$ cat src/rtl/cnt_share_arbiter_if.sv
// Requester and counter-side signals of the shared-counter arbiter.
// slave = arbiter view, master = requesters plus flex_counter view.
interface cnt_share_arbiter_if #(
    parameter int NUM_REQ   = 4,
    parameter int CNT_WIDTH = 4
);
    logic [NUM_REQ-1:0]           req;
    logic [NUM_REQ*CNT_WIDTH-1:0] req_val;
    logic [NUM_REQ-1:0]           grant;
    logic [NUM_REQ-1:0]           done;
    logic                         busy;
    logic                         cnt_clear;
    logic                         cnt_enable;
    logic [CNT_WIDTH-1:0]         cnt_rollover_val;
    logic [CNT_WIDTH-1:0]         cnt_count_out;
    logic                         cnt_rollover_flag;

    modport slave (
        input  req, req_val, cnt_count_out, cnt_rollover_flag,
        output grant, done, busy, cnt_clear, cnt_enable, cnt_rollover_val
    );

    modport master (
        output req, req_val, cnt_count_out, cnt_rollover_flag,
        input  grant, done, busy, cnt_clear, cnt_enable, cnt_rollover_val
    );
endinterface

$ cat src/rtl/cnt_share_arbiter.sv
// Round-robin sequencer time-sharing one flex_counter among NUM_REQ requesters.
// Optional CNT_SHARE_ARBITER_ABORT_EN: abort on req drop, gate done on count match.
module cnt_share_arbiter #(
    parameter int NUM_REQ   = 4,
    parameter int CNT_WIDTH = 4
) (
    input logic                 clk,
    input logic                 rst,
    cnt_share_arbiter_if.slave  bus
);
    localparam int IDX_W = (NUM_REQ > 1) ? $clog2(NUM_REQ) : 1;

    typedef enum logic [1:0] {IDLE, CLEAR, COUNT, DONE} state_t;

    state_t               state_q, state_d;
    logic [IDX_W-1:0]     ptr_q, ptr_d, idx_q, idx_d;
    logic [CNT_WIDTH-1:0] val_q, val_d;
    logic [NUM_REQ-1:0]   grant_q, grant_d;

    logic                 found;
    logic [IDX_W-1:0]     pick, cand, ptr_nxt;
    logic [CNT_WIDTH-1:0] pick_val;
    logic                 clr, en;
    logic [NUM_REQ-1:0]   done_v;

    // First requester at or above the pointer, wrapping.
    always_comb begin
        found = 1'b0;
        pick  = '0;
        cand  = '0;
        for (int k = 0; k < NUM_REQ; k++) begin
            if (int'(ptr_q) + k >= NUM_REQ)
                cand = IDX_W'(int'(ptr_q) + k - NUM_REQ);
            else
                cand = IDX_W'(int'(ptr_q) + k);
            if (!found && bus.req[cand]) begin
                found = 1'b1;
                pick  = cand;
            end
        end
    end

    assign pick_val = bus.req_val[int'(pick)*CNT_WIDTH +: CNT_WIDTH];
    assign ptr_nxt  = (idx_q == IDX_W'(NUM_REQ-1)) ? '0 : idx_q + 1'b1;

    always_comb begin
        state_d = state_q;
        ptr_d   = ptr_q;
        idx_d   = idx_q;
        val_d   = val_q;
        grant_d = grant_q;
        clr     = 1'b0;
        en      = 1'b0;
        done_v  = '0;
        case (state_q)
            IDLE: begin
                if (found) begin
                    idx_d   = pick;
                    val_d   = (pick_val == '0) ? CNT_WIDTH'(1) : pick_val;
                    grant_d = NUM_REQ'(1) << pick;
                    state_d = CLEAR;
                end
            end
            CLEAR: begin
                clr     = 1'b1;
                state_d = COUNT;
            end
            COUNT: begin
                // Freeze at the rollover value instead of letting the counter wrap.
                en = ~bus.cnt_rollover_flag;
`ifdef CNT_SHARE_ARBITER_ABORT_EN
                if (!bus.req[idx_q]) begin
                    en      = 1'b0;
                    clr     = 1'b1;
                    grant_d = '0;
                    ptr_d   = ptr_nxt;
                    state_d = IDLE;
                end else if (bus.cnt_rollover_flag) begin
                    state_d = DONE;
                end
`else
                if (bus.cnt_rollover_flag)
                    state_d = DONE;
`endif
            end
            DONE: begin
`ifdef CNT_SHARE_ARBITER_ABORT_EN
                if (bus.cnt_count_out == val_q)
                    done_v = grant_q;
`else
                done_v = grant_q;
`endif
                ptr_d   = ptr_nxt;
                grant_d = '0;
                state_d = IDLE;
            end
            default: state_d = IDLE;
        endcase
    end

    always_ff @(posedge clk or posedge rst) begin
        if (rst) begin
            state_q <= IDLE;
            ptr_q   <= '0;
            idx_q   <= '0;
            val_q   <= '0;
            grant_q <= '0;
        end else begin
            state_q <= state_d;
            ptr_q   <= ptr_d;
            idx_q   <= idx_d;
            val_q   <= val_d;
            grant_q <= grant_d;
        end
    end

`ifndef CNT_SHARE_ARBITER_ABORT_EN
    logic unused_cnt;
    assign unused_cnt = ^bus.cnt_count_out;
`endif

    assign bus.grant            = grant_q;
    assign bus.done             = done_v;
    assign bus.busy             = (state_q != IDLE);
    assign bus.cnt_clear        = clr;
    assign bus.cnt_enable       = en;
    assign bus.cnt_rollover_val = val_q;
endmodule

$ cat src/flat_wrapper.sv
// flat-port wrapper written by rule: the top's interface ports become plain ports
module cnt_share_arbiter_flat 
#(
    parameter int NUM_REQ   = 4,
    parameter int CNT_WIDTH = 4
)
  (clk, rst, bus_req, bus_req_val, bus_cnt_count_out, bus_cnt_rollover_flag, bus_grant, bus_done, bus_busy, bus_cnt_clear, bus_cnt_enable, bus_cnt_rollover_val);
  cnt_share_arbiter_if #(.NUM_REQ(NUM_REQ), .CNT_WIDTH(CNT_WIDTH)) bus_i ();
  input logic clk;
  input logic rst;
  input wire logic [$bits(bus_i.req)-1:0] bus_req;
  input wire logic [$bits(bus_i.req_val)-1:0] bus_req_val;
  input wire logic [$bits(bus_i.cnt_count_out)-1:0] bus_cnt_count_out;
  input wire logic [$bits(bus_i.cnt_rollover_flag)-1:0] bus_cnt_rollover_flag;
  output wire logic [$bits(bus_i.grant)-1:0] bus_grant;
  output wire logic [$bits(bus_i.done)-1:0] bus_done;
  output wire logic [$bits(bus_i.busy)-1:0] bus_busy;
  output wire logic [$bits(bus_i.cnt_clear)-1:0] bus_cnt_clear;
  output wire logic [$bits(bus_i.cnt_enable)-1:0] bus_cnt_enable;
  output wire logic [$bits(bus_i.cnt_rollover_val)-1:0] bus_cnt_rollover_val;
  assign bus_i.req = bus_req;
  assign bus_i.req_val = bus_req_val;
  assign bus_i.cnt_count_out = bus_cnt_count_out;
  assign bus_i.cnt_rollover_flag = bus_cnt_rollover_flag;
  assign bus_grant = bus_i.grant;
  assign bus_done = bus_i.done;
  assign bus_busy = bus_i.busy;
  assign bus_cnt_clear = bus_i.cnt_clear;
  assign bus_cnt_enable = bus_i.cnt_enable;
  assign bus_cnt_rollover_val = bus_i.cnt_rollover_val;
  cnt_share_arbiter #(.NUM_REQ(NUM_REQ), .CNT_WIDTH(CNT_WIDTH)) u_core (.clk(clk), .rst(rst), .bus(bus_i));
endmodule
$ cat config.mk
export PLATFORM = ihp-sg13g2
export DESIGN_NAME = cnt_share_arbiter_flat
export DESIGN_NICKNAME = d
export VERILOG_FILES = /design/src/rtl/cnt_share_arbiter_if.sv /design/src/rtl/cnt_share_arbiter.sv /design/src/flat_wrapper.sv
export SDC_FILE = /design/constraint.sdc
export NUM_CORES = 1
export LEC_CHECK = 0
export ABC_CLOCK_PERIOD_IN_PS = 3700
export BUFFER_PORTS_ARGS = -buffer_cell sg13g2_buf_4
export CAP_MARGIN = 30
export CORE_MARGIN = 20
export CORE_UTILIZATION = 35
export CTS_CLUSTER_DIAMETER = 100
export CTS_CLUSTER_SIZE = 6
export DETAILED_ROUTE_END_ITERATION = 7
export PLACE_DENSITY = 0.59
export SLEW_MARGIN = 15
export SYNTH_ARGS = -nofsm -noshare
export SYNTH_HDL_FRONTEND = slang
export SYNTH_SLANG_ARGS = --single-unit
$ cat constraint.sdc
create_clock -name clk -period 3.7 [get_ports clk]
set_input_delay 0.74 -clock clk [delete_from_list [all_inputs] [get_ports clk]]
set_output_delay 0.74 -clock clk [all_outputs]
set_load 0.1 [all_outputs]
## Yosys cells after proc, flatten, opt, wreduce, memory -nomap -nowiden

Index checks and enable logic that the tools add are counted.

- Add/subtract/negate cells: 8
- Order comparisons: 8
- Equality and inequality tests: 6
- Shifts and indexed selects: 2
- Multiplexer cells: 30
- Bitwise gates (word level): 1
- Reduce and logical (&&, ||, !) cells: 13

Operator list:

| kind | number |
|---|---|
| $mux 2 | 11 |
| $shiftx 16x5->4 | 1 |
| $lt 2x3->1 const B | 4 |
| $mux 4 | 3 |
| $mux 1 | 10 |
| $ge 3x3->1 const B | 3 |
| $bmux 1 s2 | 4 |
| $pmux 2 s4 | 1 |
| $pmux 4 s2 | 1 |
| $sub 2x1->2 const B | 4 |
| $add 2x2->3 const B | 2 |
| $eq 2x2->1 const B | 3 |
| $reduce_and 2->1 | 3 |
| $logic_not 4->1 | 1 |
| $reduce_bool 2->1 | 2 |
| $shl 1x2->4 const A | 1 |
| $add 2x1->3 const B | 1 |
| $ge 2x3->1 const B | 1 |
| $logic_and 1x1->1 | 3 |
| $logic_not 1->1 | 3 |
| $add 2x1->2 const B | 1 |
| $eq 2x1->1 const B | 1 |
| $logic_not 2->1 | 1 |
| $ne 2x1->1 const B | 1 |
| other kinds (2) | 2 |

- Bits in registers: 14
- Bits of input ports: 27
- Output and inout port bits: 15
- Logic and storage cells: 73

## Logic depth before layout (Yosys ltp)

Gate-level depths: netlist of run 1.

- Depth after elaboration: 17
- Depth in mapped cells: 7
- Mapped depth without buffers: 6

## Worst setup path after synthesis of run 1

No wires, ideal clock.

- Path type: input to output
- Start: input port bus_cnt_rollover_flag
- End: output port bus_cnt_enable
- Arrival time: 1.658 ns
- Required time: 2.960 ns
- Path slack: 1.302 ns
- Stages: 1
- Buffers on the path: 0
- Cell sequence: nor3_1

- Longest elaborated chain between the ends: 2

Ends and longest elaborated chain:

| what | line | text |
|---|---|---|
| start: declaration | flat_wrapper.sv:14 | `input wire logic [$bits(bus_i.cnt_rollover_flag)-1:0] bus_cnt_rollover_flag;` |
| $not 1->1 | cnt_share_arbiter.sv:70 | `en = ~bus.cnt_rollover_flag;` |
| $mux 1 | cnt_share_arbiter.sv:55 | `case (state_q)` |
| end: declaration | flat_wrapper.sv:19 | `output wire logic [$bits(bus_i.cnt_enable)-1:0] bus_cnt_enable;` |

No other way between the ends.

## Worst setup path after layout of run 1

- Start: input port bus_req[0]
- End: register u_core.val_q[0] (netlist: u_core.bus.cnt_rollover_val[0])

- Longest elaborated chain between the ends: 15
- Elaborated cells between the ends (all ways): 26
- Those cells by class: 1 x shift; 17 x mux; 8 x reduce/logical

Ends and longest elaborated chain:

| what | line | text |
|---|---|---|
| start: declaration | flat_wrapper.sv:11 | `input wire logic [$bits(bus_i.req)-1:0] bus_req;` |
| $bmux 1 s2 | cnt_share_arbiter.sv:36 | `if (!found && bus.req[cand]) begin` |
| $mux 1 (not written as such) | cnt_share_arbiter.sv:36 |  |
| $mux 1 | cnt_share_arbiter.sv:36 |  |
| $logic_not 1->1 | cnt_share_arbiter.sv:36 |  |
| $logic_and 1x1->1 | cnt_share_arbiter.sv:36 |  |
| $mux 1 | cnt_share_arbiter.sv:36 |  |
| $logic_not 1->1 | cnt_share_arbiter.sv:36 |  |
| $logic_and 1x1->1 | cnt_share_arbiter.sv:36 |  |
| $mux 1 | cnt_share_arbiter.sv:36 |  |
| $logic_not 1->1 | cnt_share_arbiter.sv:36 |  |
| $logic_and 1x1->1 | cnt_share_arbiter.sv:36 |  |
| $mux 2 | cnt_share_arbiter.sv:36 |  |
| $shiftx 16x5->4 | cnt_share_arbiter.sv:43 | `assign pick_val = bus.req_val[int'(pick)*CNT_WIDTH +: CNT_WIDTH];` |
| $logic_not 4->1 | cnt_share_arbiter.sv:59 | `val_d = (pick_val == '0) ? CNT_WIDTH'(1) : pick_val;` |
| $mux 4 | cnt_share_arbiter.sv:59 |  |
| end signal: assignment | cnt_share_arbiter.sv:112 | `val_q <= val_d;` |
| end: declaration | cnt_share_arbiter.sv:17 | `logic [CNT_WIDTH-1:0] val_q, val_d;` |

Parallel ways exist; a longest one is shown, timed or not. The select of a mux whose other input is x is not followed.
A chain may end at the register's enable or synchronous reset.

==> results of run 1 <==
[worst register-to-register path: cells and delay by family, from the launching register on]
family             cells  stage delay, ps
AOI/OAI and AO/OA      2             530
DFF                    1             250
muxes                  2             570
and+or+nand+nor        1             170
[path summary, 6_finish.rpt]
check	start	to	cells past startpoint
hold / removal	u_core.ptr_q[0]	u_core.ptr_q[0]	2
setup reg to reg	u_core.ptr_q[1]	u_core.bus.cnt_rollover_val[0]	5
max in group asynchronous	rst	u_core.bus.cnt_rollover_val[2]	3
setup / recovery	bus_req[0]	u_core.bus.cnt_rollover_val[0]	6
min in group asynchronous	rst	u_core.bus.cnt_rollover_val[1]	2
hold reg to reg	u_core.ptr_q[0]	u_core.ptr_q[0]	2
[placed cells by master, fill, tap and decap left out, types with 2 or more instances in the layout]
master / synthesis / routed
buf_4: 1 / 37
nor2b_1: 3 / 3
nand2_1: 6 / 6
a22oi_1: 4 / 4
mux2_1: 3 / 3
dfrbpq_1: 14 / 14
xor2_1: 2 / 2
a221oi_1: 2 / 2
inv_1: 5 / 5
nor3_1: 3 / 3
a21oi_1: 3 / 3
o21ai_1: 5 / 5
buf_1: 2 / 4
nor2_1: 8 / 8
and2_1: 6 / 6
mux4_1: 4 / 4
buf_2: 0 / 3
mux2_2: 3 / 3
[power groups by stage]
stage                     Sequential, mW  Combinational, mW  Clock (mW)
final                              0.338              0.484      0.0440
after global routing               0.346              0.516      0.0528
after CTS                          0.339              0.489      0.0467
after detailed placement           0.343              0.490           0
after global placement             0.342              0.486           0
after floorplan                    0.452              0.256           0
[cell families after synthesis]
group	synth area share (%)
and+or+nand+nor	18.6
AOI/OAI and AO/OA	10.8
DFF	46.6
muxes	18.1
buffers and inverters	3.82
xor gates and xnor gates	1.97
[registers in the layout (all words and copies together) (netlist names)]
signal and count:
u_core.bus.cnt_rollover_val 4, u_core.bus.grant 4, u_core.idx_q 2, u_core.ptr_q 2, u_core.state_q 2
[metal layers]
metal	vias to the layer above	track usage (%)	routed length (um)
Metal1	384	-	-
Metal2	325	12.0	1880
Metal3	8	7.04	1400
Metal4	0	0	60
Metal5	-	0	0
[through the flow]
step	std cells	hold slack [ps]	worst slack, ps	area [um^2]	utilization (%)
after CTS	122	314	1740	2040	52.3
after global placement	119	292	1600	2010	51.6
after floorplan	81	270	1300	1470	-
after detailed placement	119	299	1550	2010	51.6
after global routing	122	342	1670	2040	52.3
final	122	310	1750	2040	52.3
[final cells by class]
type / count / area share (%)
Clock buffer: 3 / 1.34
Inverter: 5 / 1.34
Multi-Input combinational cell: 59 / 35.8
Sequential cell: 14 / 33.7
Timing Repair Buffer: 41 / 27.8
==> impl_metrics.yaml, run 1 <==
global_route:
  antenna_found_initial: 0
  track_usage_pct: 4.60
  grt_pass1_vias: 767
  grt_overflow_total: 0
  grt_pass1_wl_mm: 5.39
  grt_max_degree: 9
floorplanning:
  start_util_pct: 37.8
  die_h_um: 105
  taps: 0
  rows: 16
  core_mm2: 0.00389
  dieWidth_um: 105
  fp.dieArea_mm2: 0.0110
  ios: 42
placed_design:
  place_hpwl_mm: 2.89
  gp_congestion: 0.516
  port_buffers: 37
critical_path:
  cp.required_ps: 3750
  worst-setup-path-type: "input pin to register"
  critPathArrivalTime_ps: 2000
  cp_max_fo: 4
  end_kind: "register"
  cp_cell_sequence: "buf_4 -> mux2_2 -> a221oi_1 -> mux4_1 -> or3_1 -> a21oi_2"
  slowest_stage: "a221oi_1"
  worstSetupStartpointType: "input pin"
  r2r_setup_slack_ps: 2070
  slowest_delay_ps: 470
  crit_buf_inv: 1
  cp_top_family: "compound AO/OA/AOI/OAI gates"
power_and_ir_drop:
  max-vdd-ir-drop_mv: 2.30
  power.total_mw: 0.866
  power.internal_mw: 0.498
  cellPowerDensity_mw_per_mm2: 426
  sw_frac_of_total_pct: 42.5
  combPwrFrac_pct: 55.8
  clkPwrFrac_pct: 5.1
  p_switching_mw: 0.368
  p_leak_nw: 131
  seqPwrFrac_pct: 39.1
sta:
  tightest_slew_ps: 537
  fin_skew_ps: 5.96
  fin_crit_ps: 1950
  rsz0062_at_grt: "no"
  hold_viol: 0
  max_freq_mhz: 513
  slew_violations: 0
  slew_headroom_pct: 78.6
  finalCritPeriodShare_pct: 52.7
  timing.final.setup_violations: 0
  drv_fanout: 0
  setup_total_negative_slack_ps: 0
clock_network:
  clk_pin_slew_ps: 70
  htree_levels: 1
  clockRootBuffer: "buf_2"
  holdBufCountCts: 0
  clock_sinks: 14
  cts_buffers: 3
  clockBufferDepth: 2
  postCtsSetupBuffers: 0
  clk_latency_ps: 170
  cts_tree: "done"
  cts_resized: 0
synthesis:
  synth.net_count: 108
  synth_cells: 81
  netlist_top_cells_count: "dfrbpq_1, nor2_1, and2_1, nand2_1"
  synthTopCellsByArea: "dfrbpq_1, mux4_1, mux2_2"
  synthDistinctLibCells: 24
  synth_most_common_cell: "dfrbpq_1"
  synth.cell_area_mm2: 0.00147
  avgSynthCellArea_um2: 18.2
  synth_seq_cells: 14
  yosysTopAreaCell: "dfrbpq_1"
  ys.flop_type: "dfrbpq_1"
  yosys_warnings: 1
  synth_top_area_share_pct: 46.6
  yosysSeqAreaShare_pct: 46.6
hold_path:
  hp-class: "register to register"
route:
  drtIter0Drc: 16
  dr_total_vias: 717
  via_per_inst: 5.88
  drt_wl_total_mm: 3.34
  firstDrtPassIters: 4
  ant_nets: 0
  drcViolationCount: 0
  post_drt_wl_per_cell_um: 27.4
cells_and_area:
  layout.nets: 151
  syn_to_final_growth_pct: 38.3
  n_fill_cell: 220
  multi_input_area_um2: 729
  n_antenna_cell: 0
  seqCellArea_um2: 686
  drive_above_1_share_pct: 37.7
run:
  max-cap-violations: 0
outcome:
  status: "completed"
Power figures use the tool's default switching activity.
==> run 2, diff against run 1 <==
--- a/config.mk
+++ b/config.mk
@@ -5,7 +5,7 @@
 export SDC_FILE = /design/constraint.sdc
 export NUM_CORES = 1
 export LEC_CHECK = 0
-export ABC_CLOCK_PERIOD_IN_PS = 3700
+export ABC_CLOCK_PERIOD_IN_PS = 2000
 export BUFFER_PORTS_ARGS = -buffer_cell sg13g2_buf_4
 export CAP_MARGIN = 30
 export CORE_MARGIN = 20
==> constraint.sdc (replaced) <==
create_clock -name clk -period 2 [get_ports clk]
set_input_delay 0.4 -clock clk [delete_from_list [all_inputs] [get_ports clk]]
set_output_delay 0.4 -clock clk [all_outputs]
set_load 0.1 [all_outputs]
==> run 2 against run 1 <==
Sequential power up 85%. Via count down 0.28%. Cell area about the same. Clock skew about the same.
==> impl_metrics.yaml, run 2 (synthesized netlist as in run 1, its figures left out) <==
outcome:
  status: "completed"
global_route:
  grt_overflow_total: 0
  track_usage_pct: 4.52
  antenna_found_initial: 0
  grt_pass1_vias: 778
  grt_max_degree: 9
  grt_pass1_wl_mm: 5.37
cells_and_area:
  multi_input_area_um2: 729
  final_cell_mix: "buf_4, dfrbpq_1, nor2_1, nand2_1, and2_1"
  final_common_cell: "buf_4"
  n_antenna_cell: 0
  seqCellArea_um2: 686
  final_cells: 122
  syn_to_final_growth_pct: 38.5
  drive_above_1_share_pct: 38.5
  n_fill_cell: 230
  layout.nets: 151
route:
  firstDrtPassIters: 4
  drt_wl_total_mm: 3.39
  drtIter0Drc: 38
  dr_total_vias: 715
  via_per_inst: 5.86
  post_drt_wl_per_cell_um: 27.8
  ant_nets: 0
  drcViolationCount: 0
critical_path:
  critPathArrivalTime_ps: 1480
  cp_max_fo: 6
  worst-setup-path-type: "input pin to register"
  slowest_delay_ps: 300
  cp.required_ps: 2050
  worstSetupStartpointType: "input pin"
  slowest_stage: "mux4_1"
  r2r_setup_slack_ps: 590
  cp_cell_sequence: "buf_4 -> nor2b_1 -> a221oi_1 -> nor2_2 -> mux4_1 -> or3_1 -> a21oi_2"
  end_kind: "register"
sta:
  slew_violations: 0
  hold_ws_ps: 322
  max_freq_mhz: 702
  rsz0062_at_grt: "no"
  hold_viol: 0
  drv_fanout: 0
  fin_crit_ps: 1430
  setup_total_negative_slack_ps: 0
  slew_headroom_pct: 85.6
  tightest_slew_ps: 361
  fin_skew_ps: 6.41
  finalCritPeriodShare_pct: 71.3
  timing.final.setup_violations: 0
clock_network:
  cts_buffers: 3
  cts_tree: "done"
  clockBufferDepth: 2
  postCtsSetupBuffers: 0
  clockRootBuffer: "buf_2"
  cts_resized: 0
  clk_pin_slew_ps: 80
  holdBufCountCts: 0
  clock_sinks: 14
  htree_levels: 1
  clk_latency_ps: 170
floorplanning:
  die_h_um: 105
  fp.dieArea_mm2: 0.0110
  dieWidth_um: 105
  taps: 0
  ios: 42
  rows: 16
  core_mm2: 0.00389
  start_util_pct: 37.8
power_and_ir_drop:
  cellPowerDensity_mw_per_mm2: 788
  max-vdd-ir-drop_mv: 4.48
  p_leak_nw: 129
placed_design:
  place_inst: 119
  port_buffers: 37
  place_hpwl_mm: 2.86
  gp_congestion: 0.527
run:
  max-cap-violations: 0
hold_path:
  hp-class: "register to register"
[run 2: cell count changes in the layout (fill, tap and decap cells not counted)]
| cell | delta |
|---|---|
| buf_2 | +1 |
| buf_1 | -1 |
[run 2: final cells by class]
class                   count  area share (%)
multi-input cells          59            35.8
flip-flops and latches     14            33.7
repair buffers             41            27.9
clock buffers               3            1.34
inverters                   5            1.34
[run 2: worst paths after layout]
path | start | end | depth (start not counted)
min in group asynchronous | rst | u_core.bus.cnt_rollover_val[1] | 2
max | bus_req[2] | u_core.bus.cnt_rollover_val[0] | 7
min reg2reg | u_core.state_q[1] | u_core.bus.grant[0] | 1
max in group asynchronous | rst | u_core.idx_q[1] | 3
min | u_core.state_q[1] | u_core.bus.grant[0] | 1
max reg2reg | u_core.ptr_q[1] | u_core.bus.cnt_rollover_val[0] | 6
[run 2: through the flow]
stage                     instance area [um^2]  util, %  worst slack, ps  total power [mW]
final                                     2040     52.4              575              1.60
after global routing                      2040     52.4              487              1.69
after CTS                                 2040     52.4              565              1.62
after detailed placement                  2010     51.7              396              1.54
after global placement                    2010     51.7              424              1.53
after floorplan                           1470        -              260              1.31
[run 2: critical path, delay by kind of cell]
family                 cells  cell delay [ps]
AO/OA/AOI/OAI              2              200
AND/OR/NAND/NOR            3              500
multiplexers               1              300
buffers and inverters      1               70
[run 2: where the power goes]
part	total [mW]	internal, mW	switching, mW
clock	0.0839	0.0303	0.0535
sequential	0.626	0.557	0.0683
combinational	0.896	0.334	0.562
total	1.60	0.922	0.683
[run 2: metal layers]
layer	wire length, um	part of all wire [%]	global-route usage, %	up-vias
Metal5	0	0	0	-
Metal4	16	0.47	0	0
Metal3	1410	42	6.87	9
Metal2	1960	58	11.9	320
Metal1	-	-	-	386
